--- config.mk ---
export PLATFORM = ihp-sg13g2
export DESIGN_NAME = cc_micro_sequencer
export DESIGN_NICKNAME = d
export VERILOG_FILES = /design/src/rtl/cc_micro_sequencer.sv
export SDC_FILE = /design/constraint.sdc
export NUM_CORES = 1
export LEC_CHECK = 0
export BUFFER_PORTS_ARGS = -buffer_cell sg13g2_buf_2
export CAP_MARGIN = 0
export CORE_MARGIN = 24
export CORE_UTILIZATION = 57
export DETAILED_ROUTE_END_ITERATION = 8
export PLACE_DENSITY = 0.88
export SYNTH_ARGS = -nofsm -noshare
export SYNTH_HDL_FRONTEND = slang
export SYNTH_SLANG_ARGS = --single-unit
export TNS_END_PERCENT = 20
--- constraint.sdc ---
create_clock -name MicroSeq_CLOCK_50 -period 2.15 [get_ports MicroSeq_CLOCK_50]
set_clock_uncertainty 0.05 [all_clocks]
set_input_delay 0.1075 -clock MicroSeq_CLOCK_50 [delete_from_list [all_inputs] [get_ports MicroSeq_CLOCK_50]]
set_output_delay 0.1075 -clock MicroSeq_CLOCK_50 [all_outputs]
set_load 0.02 [all_outputs]
--- src/rtl/cc_micro_sequencer.sv ---
// ----------------------------------------------------------------------------
// cc_micro_sequencer
//   Microprogram sequencer for the ARC control section. Holds the microPC
//   that addresses the (asynchronous) control store and advances it once per
//   committed microinstruction by increment, MIR jump address or opcode
//   decode. Stalls on memory handshakes, supports halt/start and counts
//   committed microinstructions (saturating).
//
// Ports
//   MicroSeq_CLOCK_50     in   system clock, rising edge
//   MicroSeq_RESET_InLow  in   synchronous reset, active low
//   MicroSeq_Start        in   leave IDLE/HALT, execute from current microPC
//   MicroSeq_Halt         in   stop after the microinstruction committing now
//   MicroSeq_Select       in   CS Address Mux select (00 next, 01 jump,
//                              10 decode, 11 illegal)
//   MicroSeq_JumpAddr     in   MIR JUMP ADDR field
//   MicroSeq_Op           in   IR[31:30]
//   MicroSeq_Op3          in   IR[24:19]
//   MicroSeq_MemReq       in   current MIR requests main memory
//   MicroSeq_MemAck       in   main memory completes the request this cycle
//   MicroSeq_CSAddr       out  registered microPC
//   MicroSeq_ExecEn       out  current microinstruction commits this cycle
//   MicroSeq_Running      out  state is RUN or WAIT_MEM
//   MicroSeq_Error        out  sticky: illegal select was committed
//   MicroSeq_Count        out  committed-microinstruction count, saturating
// ----------------------------------------------------------------------------
module cc_micro_sequencer #(
    parameter int DATAWIDTH_ADDR  = 11,
    parameter int DATAWIDTH_SEL   = 2,
    parameter int DATAWIDTH_COUNT = 16
) (
    input  logic                       MicroSeq_CLOCK_50,
    input  logic                       MicroSeq_RESET_InLow,
    input  logic                       MicroSeq_Start,
    input  logic                       MicroSeq_Halt,
    input  logic [DATAWIDTH_SEL-1:0]   MicroSeq_Select,
    input  logic [DATAWIDTH_ADDR-1:0]  MicroSeq_JumpAddr,
    input  logic [1:0]                 MicroSeq_Op,
    input  logic [5:0]                 MicroSeq_Op3,
    input  logic                       MicroSeq_MemReq,
    input  logic                       MicroSeq_MemAck,
    output logic [DATAWIDTH_ADDR-1:0]  MicroSeq_CSAddr,
    output logic                       MicroSeq_ExecEn,
    output logic                       MicroSeq_Running,
    output logic                       MicroSeq_Error,
    output logic [DATAWIDTH_COUNT-1:0] MicroSeq_Count
);

    localparam logic [DATAWIDTH_SEL-1:0] SEL_NEXT    = DATAWIDTH_SEL'(0);
    localparam logic [DATAWIDTH_SEL-1:0] SEL_JUMP    = DATAWIDTH_SEL'(1);
    localparam logic [DATAWIDTH_SEL-1:0] SEL_DECODE  = DATAWIDTH_SEL'(2);
    localparam logic [DATAWIDTH_SEL-1:0] SEL_ILLEGAL = DATAWIDTH_SEL'(3);

    typedef enum logic [1:0] {
        ST_IDLE,
        ST_RUN,
        ST_WAIT_MEM,
        ST_HALT
    } state_t;

    state_t                    state;
    logic                      commit;
    logic [DATAWIDTH_ADDR-1:0] next_addr;
    logic [DATAWIDTH_ADDR-1:0] decode_addr;

    // Opcode decode target: {1, op, op3, 00}
    assign decode_addr = DATAWIDTH_ADDR'({1'b1, MicroSeq_Op, MicroSeq_Op3, 2'b00});

    always_comb begin
        next_addr = MicroSeq_CSAddr + 1'b1;
        case (MicroSeq_Select)
            SEL_JUMP:   next_addr = MicroSeq_JumpAddr;
            SEL_DECODE: next_addr = decode_addr;
            default:    next_addr = MicroSeq_CSAddr + 1'b1;
        endcase
    end

    // Commit is combinational because ExecEn must gate register writes in
    // the same cycle the microinstruction is presented.
    always_comb begin
        commit = 1'b0;
        case (state)
            ST_RUN:      commit = !MicroSeq_MemReq || MicroSeq_MemAck;
            ST_WAIT_MEM: commit = MicroSeq_MemAck;
            default:     commit = 1'b0;
        endcase
    end

    assign MicroSeq_ExecEn  = commit;
    assign MicroSeq_Running = (state == ST_RUN) || (state == ST_WAIT_MEM);

    always_ff @(posedge MicroSeq_CLOCK_50) begin
        if (!MicroSeq_RESET_InLow) begin
            state           <= ST_IDLE;
            MicroSeq_CSAddr <= '0;
            MicroSeq_Error  <= 1'b0;
            MicroSeq_Count  <= '0;
        end else begin
            case (state)
                ST_IDLE, ST_HALT: begin
                    if (MicroSeq_Start) begin
                        state <= ST_RUN;
                    end
                end
                ST_RUN, ST_WAIT_MEM: begin
                    if (commit) begin
                        MicroSeq_CSAddr <= next_addr;
                        if (MicroSeq_Count != '1) begin
                            MicroSeq_Count <= MicroSeq_Count + 1'b1;
                        end
                        if (MicroSeq_Select == SEL_ILLEGAL) begin
                            MicroSeq_Error <= 1'b1;
                        end
                        state <= MicroSeq_Halt ? ST_HALT : ST_RUN;
                    end else begin
                        // Halt is deliberately ignored while stalled.
                        state <= ST_WAIT_MEM;
                    end
                end
                default: state <= ST_IDLE;
            endcase
        end
    end

    // SEL_NEXT is covered by the default branch of the next-address mux.
    logic unused_sel_next;
    assign unused_sel_next = ^SEL_NEXT;

endmodule

==> results of run 1 <==
state kept, by name (all words and copies together), names as in the netlist:
name and flops:
MicroSeq_CSAddr 11, MicroSeq_Error 1, MicroSeq_Count 16, state 2
worst max-delay path, cell delays in order (launching register included):
cell and delay [ps]:
sg13g2_dfrbpq_1 240, sg13g2_nor2b_1 150, sg13g2_a22oi_1 190, sg13g2_inv_1 170, sg13g2_buf_1 190, sg13g2_buf_1 160
sg13g2_buf_2 130
stage by stage:
stage | instances | setup slack, ps | cell area, um^2 | hold slack [ps]
2_1_floorplan | 240 | 936 | 3450 | 208
3_3_place_gp | 299 | 723 | 3950 | 232
3_5_place_dp | 299 | 638 | 3950 | 231
4_1_cts | 310 | 547 | 4090 | 19.5
5_1_grt | 310 | 422 | 4090 | 32.0
6_report | 310 | 547 | 4090 | 29.5
worst paths after layout:
| path | startpoint | end | cells past startpoint |
|---|---|---|---|
| max | state[1] | MicroSeq_ExecEn | 6 |
| min | MicroSeq_RESET_InLow | MicroSeq_CSAddr[10] | 3 |
| max reg2reg | state[1] | MicroSeq_CSAddr[1] | 8 |
| min reg2reg | MicroSeq_Error | MicroSeq_Error | 2 |
cell families (layout without fill, tap and decap cells):
logic type | after synthesis | after routing | share of synthesized area [%]
simple gates | 94 | 94 | 27.5
compound gates | 58 | 58 | 17.7
flops | 30 | 30 | 45.3
buf+inv | 18 | 88 | 4.59
xor+xnor | 9 | 9 | 4.03
other cells | 1 | 30 | 0.224
mux | 1 | 1 | 0.560
routing by layer:
metal   share of wire (%)  wire (um)  global-route usage, %
Metal2                 57       3970                   16.8
Metal3                 42       2920                   9.66
Metal4                1.2         83                      0
Metal5               0.16         11                      0
synthesized netlist by cell type (all sizes together) (6+ instances only):
| cell type | count |
|---|---|
| buf | 11 |
| o21ai | 24 |
| nand3 | 7 |
| nand2b | 10 |
| inv | 7 |
| nor3 | 6 |
| dfrbpq | 30 |
| nor2 | 19 |
| nand4 | 8 |
| a22oi | 13 |
| and3 | 9 |
| and2 | 8 |
| a21oi | 16 |
| nand2 | 10 |
cell type report:
class                      count  area [um^2]  share of cell area, %
multi-input combinational    162         1620                   39.5
inverter                       7         38.1                  0.931
sequential                    30         1470                   35.9
clock buffer                   9          131                   3.19
timing repair buffer          70          610                   14.9
clock inverter                 2         10.9                  0.266
tie                           30          218                   5.32
power groups by stage:
stage | Sequential (mW) | Combinational [mW] | Clock [mW]
2_1_floorplan | 0.808 | 0.0734 | 0
3_3_place_gp | 0.802 | 0.130 | 0
3_5_place_dp | 0.803 | 0.133 | 0
4_1_cts | 0.794 | 0.133 | 0.292
5_1_grt | 0.796 | 0.148 | 0.317
6_report | 0.795 | 0.134 | 0.284
==> implementation parameters, run 1 <==
Parameter                              Value

Outcome
  Run status ... complete, no violations

Critical path
  Critical Path AT ... 1450 ps
  Sort of element at the end of the critical path ... output port
  Slack of the worst reg-to-reg path ... 630 ps
  Critical Setup Path Class ... reg -> out
  Crit path launch type ... flip-flop
  Worst EP required ... 1990 ps
  Critical-path maximum fanout ... 8

Cells and area
  Filler Cell Count ... 254
  Signed area change from the synthesized netlist to the final layout ... 26.2%
  Share of final-layout standard cells stronger than drive strength 1 ... 21.9%
  Most common cell after layout, fill and taps aside ... sg13g2_buf_2
  Commonest cells after routing, fill and taps aside ... 56 x sg13g2_buf_2, 30 x sg13g2_dfrbpq_1, 30 x sg13g2_tiehi, 24 x sg13g2_o21ai_1, 19 x sg13g2_nor2_1
  Number of nets in the final layout ... 337
  Final core utilization ... 75.6%
  Diode insertion count for antenna repair ... 0

Pwr
  Ratio of total power to cell area ... 296 mW/mm^2
  Pleak ... 102 nW
  Internal cell power ... 0.988 mW
  Switching power of the nets ... 0.224 mW
  Maximum vdd ir drop ... 2.75 mV
  Sequential fraction of design power ... 65.6%
  Relative contribution of combinational cells to total power ... 11.0%
  Post-route total power ... 1.21 mW
  Share of total power in the clock network ... 23.4%
  Net switching share of the total power ... 18.5%

Timing
  Unrepaired setup endpoints after global routing ... no
  Number of max-fanout violations in the final report ... 0
  Setup TNS ... 0 ps
  Number of endpoints with negative hold slack in the final report ... 0
  Final Max Slew Viols ... 0
  Max-slew headroom at the worst pin ... 86.6%
  Slew at the pin closest to its max-slew limit ... 335 ps
  Final Setup Violations ... 0
  Period minus WS final ... 1600 ps
  Final period util ... 74.6%
  F_max ... 0.624 GHz

Clocking
  Number of buffers inserted by post-CTS setup repair ... 0
  Clock buffer count from CTS ... 9
  Clk sinks ... 30
  Clock transition at path regs ... 30 ps
  Root buf cell ... sg13g2_buf_4
  Clock buffer depth ... 2
  Post_cts resized ... 0
  Hold buffers post-CTS ... 0
  Htree depth ... 3
  Clock latency on the worst-skew pair ... 220 ps
  CTS tree ... done

Global routing
  Global route overflow ... 0
  Vias in the first global route ... 1825
  Global-route total usage across every layer ... 6.40%
  Wire length of the first global-routing pass ... 11100 um
  Maximum number of pins on one net before global-route repair ... 9
  Number of antenna violations at the first check in global routing ... 0

Route
  Number of detailed-routing iterations run before antenna repair ... 4
  Via count ... 1732
  Vias per Instance ... 5.59
  1st-iter DRT viols ... 83
  Routed Antenna Nets ... 0
  Total routed wirelength ... 6980 um
  Drt drc ... 0
  Routed length per instance ... 22.5 um

Run
  Max-capacitance violation count ... 0

Logic synthesis
  Syn Std Cell Area ... 0.00324 mm^2
  Share of Yosys cell area claimed by the top area cell type ... 45.3%
  Total of flip-flops plus latches after synthesis ... 30
  Ranking of synthesized cells by area ... sg13g2_dfrbpq_1 45%, sg13g2_o21ai_1 6.7%, sg13g2_a21oi_1 4.5%
  Post-synthesis cell type count ... 31
  Mean instance size in the synthesized netlist ... 15.4 um^2
  Top cell type by total area after synthesis ... sg13g2_dfrbpq_1
  Main synth FF type ... sg13g2_dfrbpq_1
  Seq/Total Area, Yosys ... 45.3%
  Synthesis Warnings ... 1
  Post-Syn Instances ... 211

Floorplanning
  Area of the core region ... 0.00541 mm^2
  # IOs ... 57
  Floorplan die area ... 0.0152 mm^2
  Site row count ... 19
  Die height ... 123 um
  Num tapcells ... 0
  Effective utilization at floorplan ... 59.9%
  Horizontal die dimension ... 123 um

Min path
  Classification of the worst-slack hold path ... in -> reg

Placed design
  Weighted congestion reported at the end of routability-driven placement ... 0.535
  Detailed-placement wirelength estimate ... 5680 um
  Buffers added on ports ... 56
Note: power is estimated with default switching activity, not from simulation.
==> inputs of run 2 (changes only) <==
--- a/config.mk
+++ b/config.mk
@@ -8,9 +8,9 @@
 export BUFFER_PORTS_ARGS = -buffer_cell sg13g2_buf_2
 export CAP_MARGIN = 0
 export CORE_MARGIN = 24
-export CORE_UTILIZATION = 57
+export CORE_UTILIZATION = 53
 export DETAILED_ROUTE_END_ITERATION = 8
-export PLACE_DENSITY = 0.88
+export PLACE_DENSITY = 0.83
 export SYNTH_ARGS = -nofsm -noshare
 export SYNTH_HDL_FRONTEND = slang
 export SYNTH_SLANG_ARGS = --single-unit
==> constraint.sdc (replaced) <==
create_clock -name MicroSeq_CLOCK_50 -period 1.61 [get_ports MicroSeq_CLOCK_50]
set_clock_uncertainty 0.05 [all_clocks]
set_input_delay 0.0805 -clock MicroSeq_CLOCK_50 [delete_from_list [all_inputs] [get_ports MicroSeq_CLOCK_50]]
set_output_delay 0.0805 -clock MicroSeq_CLOCK_50 [all_outputs]
set_load 0.02 [all_outputs]
==> implementation parameters, run 2 (same netlist as run 1, synthesis figures left out) <==
Parameter                              Value

Route
  1st-iter DRT viols ... 129 (+55%)
  Routed Antenna Nets ... 0 (unchanged)
  Routed length on Metal2 ... 3940 um (-0.66%)
  Number of detailed-routing iterations run before antenna repair ... 4 (unchanged)
  Vias per Instance ... 5.66 (+1.3%)
  Routed length per instance ... 22.7 um (+0.60%)
  Total routed wirelength ... 7000 um (+0.27%)
  Drt drc ... 0 (unchanged)
  Metal3 wire length ... 2830 um (-2.8%)
  Via count ... 1749 (+0.98%)
  Metal4 Wirelength ... 219 um (+160%)

Clocking
  CTS tree ... done
  Number of buffers inserted by post-CTS setup repair ... 0 (unchanged)
  Clock transition at path regs ... 40 ps (about the same)
  Hold buffers post-CTS ... 0 (unchanged)
  Htree depth ... 3 (unchanged)
  Clock latency on the worst-skew pair ... 210 ps (about the same)
  Clock buffer count from CTS ... 9 (unchanged)
  Clk sinks ... 30 (unchanged)
  Clock buffer depth ... 2 (unchanged)
  Post_cts resized ... 0 (unchanged)
  Root buf cell ... sg13g2_buf_4

Cells and area
  Largest reg by FF count ... MicroSeq_Count
  Number of nets in the final layout ... 336 (-0.30%)
  Area of all placed cells without fillers ... 0.00409 mm^2 (about the same)
  Most common cell after layout, fill and taps aside ... sg13g2_buf_2
  Signed area change from the synthesized netlist to the final layout ... 26.1% (about the same)
  Share of final-layout standard cells stronger than drive strength 1 ... 22.7% (+0.72 points)
  Filler Cell Count ... 311 (+22%)
  Number of flip-flops in the largest register ... 16 (unchanged)
  Total area of sequential cells ... 0.00147 mm^2 (unchanged)
  Commonest cells after routing, fill and taps aside ... 58 x sg13g2_buf_2, 30 x sg13g2_dfrbpq_1, 30 x sg13g2_tiehi, 24 x sg13g2_o21ai_1, 19 x sg13g2_nor2_1
  Diode insertion count for antenna repair ... 0 (unchanged)
  Registers with the most flip-flops ... MicroSeq_Count (16), MicroSeq_CSAddr (11), state (2)
  Combined area of the multi-input logic cells ... 0.00162 mm^2 (unchanged)

Floorplanning
  Site row count ... 20 (+1)
  Area of the core region ... 0.00588 mm^2 (+8.6%)
  Die height ... 126 um (+2.3%)
  Num tapcells ... 0 (unchanged)
  Floorplan die area ... 0.0159 mm^2 (+4.6%)
  Horizontal die dimension ... 126 um (+2.3%)
  Effective utilization at floorplan ... 55.2% (-4.8 points)
  # IOs ... 57 (unchanged)

Pwr
  Ratio of total power to cell area ... 396 mW/mm^2 (+34%)
  Pleak ... 129 nW (+26%)
  Maximum vdd ir drop ... 5.92 mV (+120%)
  Post-route total power ... 1.62 mW (+34%)

Timing
  Number of max-fanout violations in the final report ... 0 (unchanged)
  Final period util ... 83.1%
  Slew at the pin closest to its max-slew limit ... 369 ps (+34.4 ps)
  Unrepaired setup endpoints after global routing ... no
  F_max ... 0.748 GHz
  Number of endpoints with negative hold slack in the final report ... 0 (unchanged)
  Final Max Slew Viols ... 0 (unchanged)
  Final Setup Violations ... 0 (unchanged)
  Setup TNS ... 0 ps (unchanged)
  Hold Worst Slack ... 15.2 ps (-14.3 ps)
  Period minus WS final ... 1340 ps
  Max-slew headroom at the worst pin ... 85.3% (-1.4 points)

Global routing
  Wire length of the first global-routing pass ... 11000 um (-0.65%)
  Number of antenna violations at the first check in global routing ... 0 (unchanged)
  Global-route total usage across every layer ... 6.23% (-0.17 points)
  Global route overflow ... 0 (unchanged)
  Maximum number of pins on one net before global-route repair ... 9 (unchanged)
  Vias in the first global route ... 1785 (-2.2%)

Critical path
  Sort of element at the end of the critical path ... flip-flop
  Worst EP required ... 1650 ps (-340 ps)
  Critical Path AT ... 1380 ps (-70 ps)
  Critical Setup Path Class ... reg -> reg
  Crit path launch type ... flip-flop
  Critical-path maximum fanout ... 8 (unchanged)

Placed design
  Detailed-placement wirelength estimate ... 5750 um (+1.1%)
  Weighted congestion reported at the end of routability-driven placement ... 0.530 (-0.90%)
  Placement-stage cell area ... 0.00395 mm^2 (about the same)
  Buffers added on ports ... 56 (unchanged)

Run
  Max-capacitance violation count ... 0 (unchanged)

Min path
  Classification of the worst-slack hold path ... in -> reg

Outcome
  Run status ... complete, no violations
-- run 2: worst max-delay path, stage by stage (launching register included) --
cell and delay, ps:
sg13g2_dfrbpq_1 240, sg13g2_nor2b_1 140, sg13g2_a22oi_1 110, sg13g2_buf_1 130
sg13g2_buf_1 140, sg13g2_nor4_1 220, sg13g2_xnor2_1 140, sg13g2_nor2_1 50
-- run 2: layout make-up --
cell class                 count  share of cell area [%]
clock buffer                   9                    3.19
clock inverter                 2                   0.266
inverter                       7                   0.932
multi-input combinational    162                    39.5
sequential                    30                    35.9
tie                           30                    5.32
timing repair buffer          69                    14.8
-- run 2: path summary, 6_finish.rpt --
path / startpoint / depth (start not counted) / slack (ps) / end
setup / recovery: state[1] / 7 / 270 / MicroSeq_Count[11]
hold / removal: MicroSeq_RESET_InLow / 3 / 20 / MicroSeq_CSAddr[10]
hold reg to reg: MicroSeq_Count[4] / 2 / 270 / MicroSeq_Count[4]
setup reg to reg: state[1] / 7 / 270 / MicroSeq_Count[11]
-- run 2: report_power, final --
part           internal [mW]  switching [mW]
logic                 0.0710           0.108
registers               1.04          0.0190
clock network          0.208           0.173
total                   1.32           0.300
-- run 2: routing by layer --
metal / up-vias / share of wire, % / global-route usage [%]
Metal4: 2 / 3.1 / 0
Metal5: - / 0.043 / 0
Metal2: 761 / 56 / 16.7
Metal3: 38 / 40 / 9.13
Metal1: 948 / - / -
-- run 2: metrics by stage --
stage | utilization, % | instances | setup WS, ps
after detailed placement | 67.2 | 298 | 270
after global routing | 69.6 | 309 | 115
final | 69.6 | 309 | 273
after CTS | 69.6 | 309 | 269
after global placement | 67.2 | 298 | 347
after floorplan | - | 240 | 396
==> inputs of run 3 (changes only) <==
--- a/config.mk
+++ b/config.mk
@@ -5,6 +5,7 @@
 export SDC_FILE = /design/constraint.sdc
 export NUM_CORES = 1
 export LEC_CHECK = 0
+export ABC_AREA = 1
 export BUFFER_PORTS_ARGS = -buffer_cell sg13g2_buf_2
 export CAP_MARGIN = 0
 export CORE_MARGIN = 24
==> constraint.sdc (replaced) <==
create_clock -name MicroSeq_CLOCK_50 -period 1.3 [get_ports MicroSeq_CLOCK_50]
set_clock_uncertainty 0.05 [all_clocks]
set_input_delay 0.065 -clock MicroSeq_CLOCK_50 [delete_from_list [all_inputs] [get_ports MicroSeq_CLOCK_50]]
set_output_delay 0.065 -clock MicroSeq_CLOCK_50 [all_outputs]
set_load 0.02 [all_outputs]
==> implementation parameters, run 3 <==
Parameter                              Value

Outcome
  Run status ... finished, violations left
  Violated checks ... setup timing

Timing
  Number of max-fanout violations in the final report ... 0 (unchanged)
  F_max ... 0.655 GHz (-12%)
  Number of endpoints with negative hold slack in the final report ... 0 (unchanged)
  Final period util ... 117% (+34 points)
  Final Setup Violations ... 18 (+18)
  Final Max Slew Viols ... 0 (unchanged)
  Worst setup margin ... -226 ps (-499 ps)
  Max-slew headroom at the worst pin ... 92.5% (+7.3 points)
  Setup TNS ... -2650 ps (-2650 ps)
  Slew at the pin closest to its max-slew limit ... 187 ps (-182 ps)
  Unrepaired setup endpoints after global routing ... yes
  Period minus WS final ... 1530 ps (+189 ps)

Critical path
  Top Family by Delay on Critical Path ... simple AND/OR/NAND/NOR gates
  Worst EP required ... 1350 ps (-300 ps)
  Critical Setup Path Class ... reg -> reg
  Sort of element at the end of the critical path ... flip-flop
  CP max stage delay ... 190 ps (-50 ps)
  Critical-path maximum fanout ... 7 (-1)
  Most common cell on crit path ... sg13g2_nor3_2
  Buf+Inv Stages, Crit Path ... 2 (unchanged)
  Crit path launch type ... flip-flop
  Critical Path AT ... 1570 ps (+190 ps)
  Cell type of the slowest stage on the worst timing path ... sg13g2_dfrbpq_2
  Cells along the critical path ... inv_2, nor3_2, nand4_1, nor3_2, nand4_1, nor3_2, nand3_1, buf_4, nand2_2, nand2_1, a21oi_2

Route
  Metal4 Wirelength ... 215 um (-1.8%)
  Routed length on Metal2 ... 4520 um (+15%)
  Drt drc ... 0 (unchanged)
  Routed length per instance ... 20.9 um (-7.9%)
  1st-iter DRT viols ... 120 (-7.0%)
  Number of detailed-routing iterations run before antenna repair ... 4 (unchanged)
  Vias per Instance ... 5.10 (-9.9%)
  Metal3 wire length ... 2960 um (+4.6%)
  Via count ... 1881 (+7.5%)
  Routed Antenna Nets ... 0 (unchanged)
  Total routed wirelength ... 7700 um (+10%)

Placed design
  Placement-stage cell area ... 0.00423 mm^2 (+7.2%)
  Detailed-placement wirelength estimate ... 5800 um (+0.92%)
  Buffers added on ports ... 56 (unchanged)
  Weighted congestion reported at the end of routability-driven placement ... 0.524 (-1.0%)

Clocking
  Clock latency on the worst-skew pair ... 230 ps (+20 ps)
  Clock buffer depth ... 2 (unchanged)
  Htree depth ... 3 (unchanged)
  Clock buffer count from CTS ... 9 (unchanged)
  CTS tree ... done
  Root buf cell ... sg13g2_buf_4
  Clock transition at path regs ... 50 ps (about the same)
  Clk sinks ... 30 (unchanged)

Logic synthesis
  Synth cell count leaders ... 35 x sg13g2_nand2_1, 30 x sg13g2_dfrbpq_1, 29 x sg13g2_nor2_1, 26 x sg13g2_inv_1, 24 x sg13g2_nand3_1
  Top cell type by total area after synthesis ... sg13g2_dfrbpq_1
  Post-synthesis cell type count ... 22 (-29%)
  Total of flip-flops plus latches after synthesis ... 30 (unchanged)
  Mean instance size in the synthesized netlist ... 14.2 um^2 (-7.6%)
  Ranking of synthesized cells by area ... sg13g2_dfrbpq_1 45%, sg13g2_nand2_1 7.8%, sg13g2_nand3_1 6.7%
  Seq/Total Area, Yosys ... 45.4% (+0.071 points)
  Syn Std Cell Area ... 0.00324 mm^2 (-0.17%)
  Most instantiated library cell after synthesis ... sg13g2_nand2_1
  Main synth FF type ... sg13g2_dfrbpq_1
  Synthesis Warnings ... 1 (unchanged)
  Post-Syn Instances ... 228 (+8.1%)
  Share of Yosys cell area claimed by the top area cell type ... 45.4% (+0.071 points)

Min path
  Classification of the worst-slack hold path ... in -> reg

Global routing
  Vias in the first global route ... 1821 (+2.0%)
  Global-route total usage across every layer ... 6.76% (+0.53 points)
  Maximum number of pins on one net before global-route repair ... 9 (unchanged)
  Number of antenna violations at the first check in global routing ... 0 (unchanged)
  Wire length of the first global-routing pass ... 11800 um (+6.5%)
  Global route overflow ... 0 (unchanged)

Cells and area
  Total area of sequential cells ... 0.00148 mm^2 (+0.49%)
  Area of all placed cells without fillers ... 0.00452 mm^2 (+11%)
  Commonest cells after routing, fill and taps aside ... 60 x sg13g2_buf_2, 44 x sg13g2_buf_1, 30 x sg13g2_tiehi, 30 x sg13g2_nand2_1, 27 x sg13g2_inv_1
  Diode insertion count for antenna repair ... 0 (unchanged)
  Registers with the most flip-flops ... MicroSeq_Count (16), MicroSeq_CSAddr (11), state (2)
  Signed area change from the synthesized netlist to the final layout ... 39.7%
  Combined area of the multi-input logic cells ... 0.00157 mm^2 (-2.9%)
  Largest reg by FF count ... MicroSeq_Count
  Filler Cell Count ... 278 (-11%)
  Most common cell after layout, fill and taps aside ... sg13g2_buf_2
  Final core utilization ... 76.9% (+7.4 points)
  Number of nets in the final layout ... 391 (+16%)
  Number of flip-flops in the largest register ... 16 (unchanged)
  Share of final-layout standard cells stronger than drive strength 1 ... 26.6% (+3.9 points)

Pwr
  Maximum vdd ir drop ... 4.89 mV (-17%)
  Ratio of total power to cell area ... 594 mW/mm^2 (+50%)
  Pleak ... 110 nW (-15%)

Floorplanning
  Die height ... 126 um (about the same)
  Horizontal die dimension ... 126 um (about the same)
  Effective utilization at floorplan ... 55.1% (-0.093 points)
  Site row count ... 20 (unchanged)
  # IOs ... 57 (unchanged)
  Floorplan die area ... 0.0159 mm^2 (-0.10%)
  Area of the core region ... 0.00588 mm^2 (unchanged)
  Num tapcells ... 0 (unchanged)

Run
  Max-capacitance violation count ... 0 (unchanged)
[run 3: cell types whose count changed in the layout (fill, tap and decap cells not counted), sizes merged, moves of 6 or more]
cell / before / now
nand4: 8 / 2
and2: 8 / 0
a221oi: 4 / 12
a22oi: 13 / 3
nand2: 10 / 38
nor2: 19 / 29
xnor2: 5 / 12
nand3: 7 / 24
and3: 9 / 0
buf: 78 / 117
inv: 9 / 29
o21ai: 24 / 10
[run 3: tightest hold or removal path, delay by kind of cell]
family,cells,cell delay [ps]
AO/OA/AOI/OAI,1,50
buffers and inverters,1,60
AND/OR/NAND/NOR,1,70
[run 3: worst paths after layout]
| kind | startpoint | end | slack (ps) | cells past startpoint |
|---|---|---|---|---|
| max | MicroSeq_Count[3] | MicroSeq_Count[10] | -230 | 11 |
| min | MicroSeq_Start | state[1] | 20 | 3 |
| max reg2reg | MicroSeq_Count[3] | MicroSeq_Count[10] | -230 | 11 |
| min reg2reg | MicroSeq_Error | MicroSeq_Error | 250 | 2 |
[run 3: what timing repair did]
item	CTS	global route
cloned	0	0
endpoints found under the hold margin	1	0
resized for setup	7	8
hold buffers	2	0
setup buffers	3	1
pin swaps	4	2
setup endpoints to repair	19	23
[run 3: where the power goes]
group          switching, mW  internal [mW]  total, mW
clock                  0.245          0.301      0.546
sequential            0.0530           1.42       1.47
combinational          0.394          0.272      0.666
total                  0.692           1.99       2.69
[run 3: stage by stage]
stage	setup WS, ps	hold WS (ps)	std cells	power (mW)
6_report	-226	17.7	369	2.69
4_1_cts	-196	13.5	368	2.68
5_1_grt	-358	18.8	369	2.82
3_3_place_gp	-161	214	347	2.11
3_5_place_dp	-248	222	347	2.13
2_1_floorplan	-498	129	257	1.86
[run 3: cell families after synthesis]
kind of cell,Yosys count,synth area share (%)
xor gates and xnor gates,13,5.83
and+or+nand+nor,105,26.9
other,1,0.224
AOI/OAI and AO/OA,43,14.2
DFF,30,45.4
buffers and inverters,36,7.40
[run 3: layout make-up]
type                            instances  area share [%]
Multi-Input combinational cell        161            34.7
Sequential cell                        30            32.7
Timing Repair Buffer                  105            20.5
Tie cell                               30            4.81
Clock buffer                           14            3.69
Inverter                               27            3.41
Clock inverter                          2           0.241
[run 3: routing by layer]
layer	vias to the layer above	share of wire (%)	GRT usage [%]
Metal1	1030	-	-
Metal2	807	59	19.3
Metal3	44	38	9.04
Metal4	0	2.8	0
Metal5	-	0	0
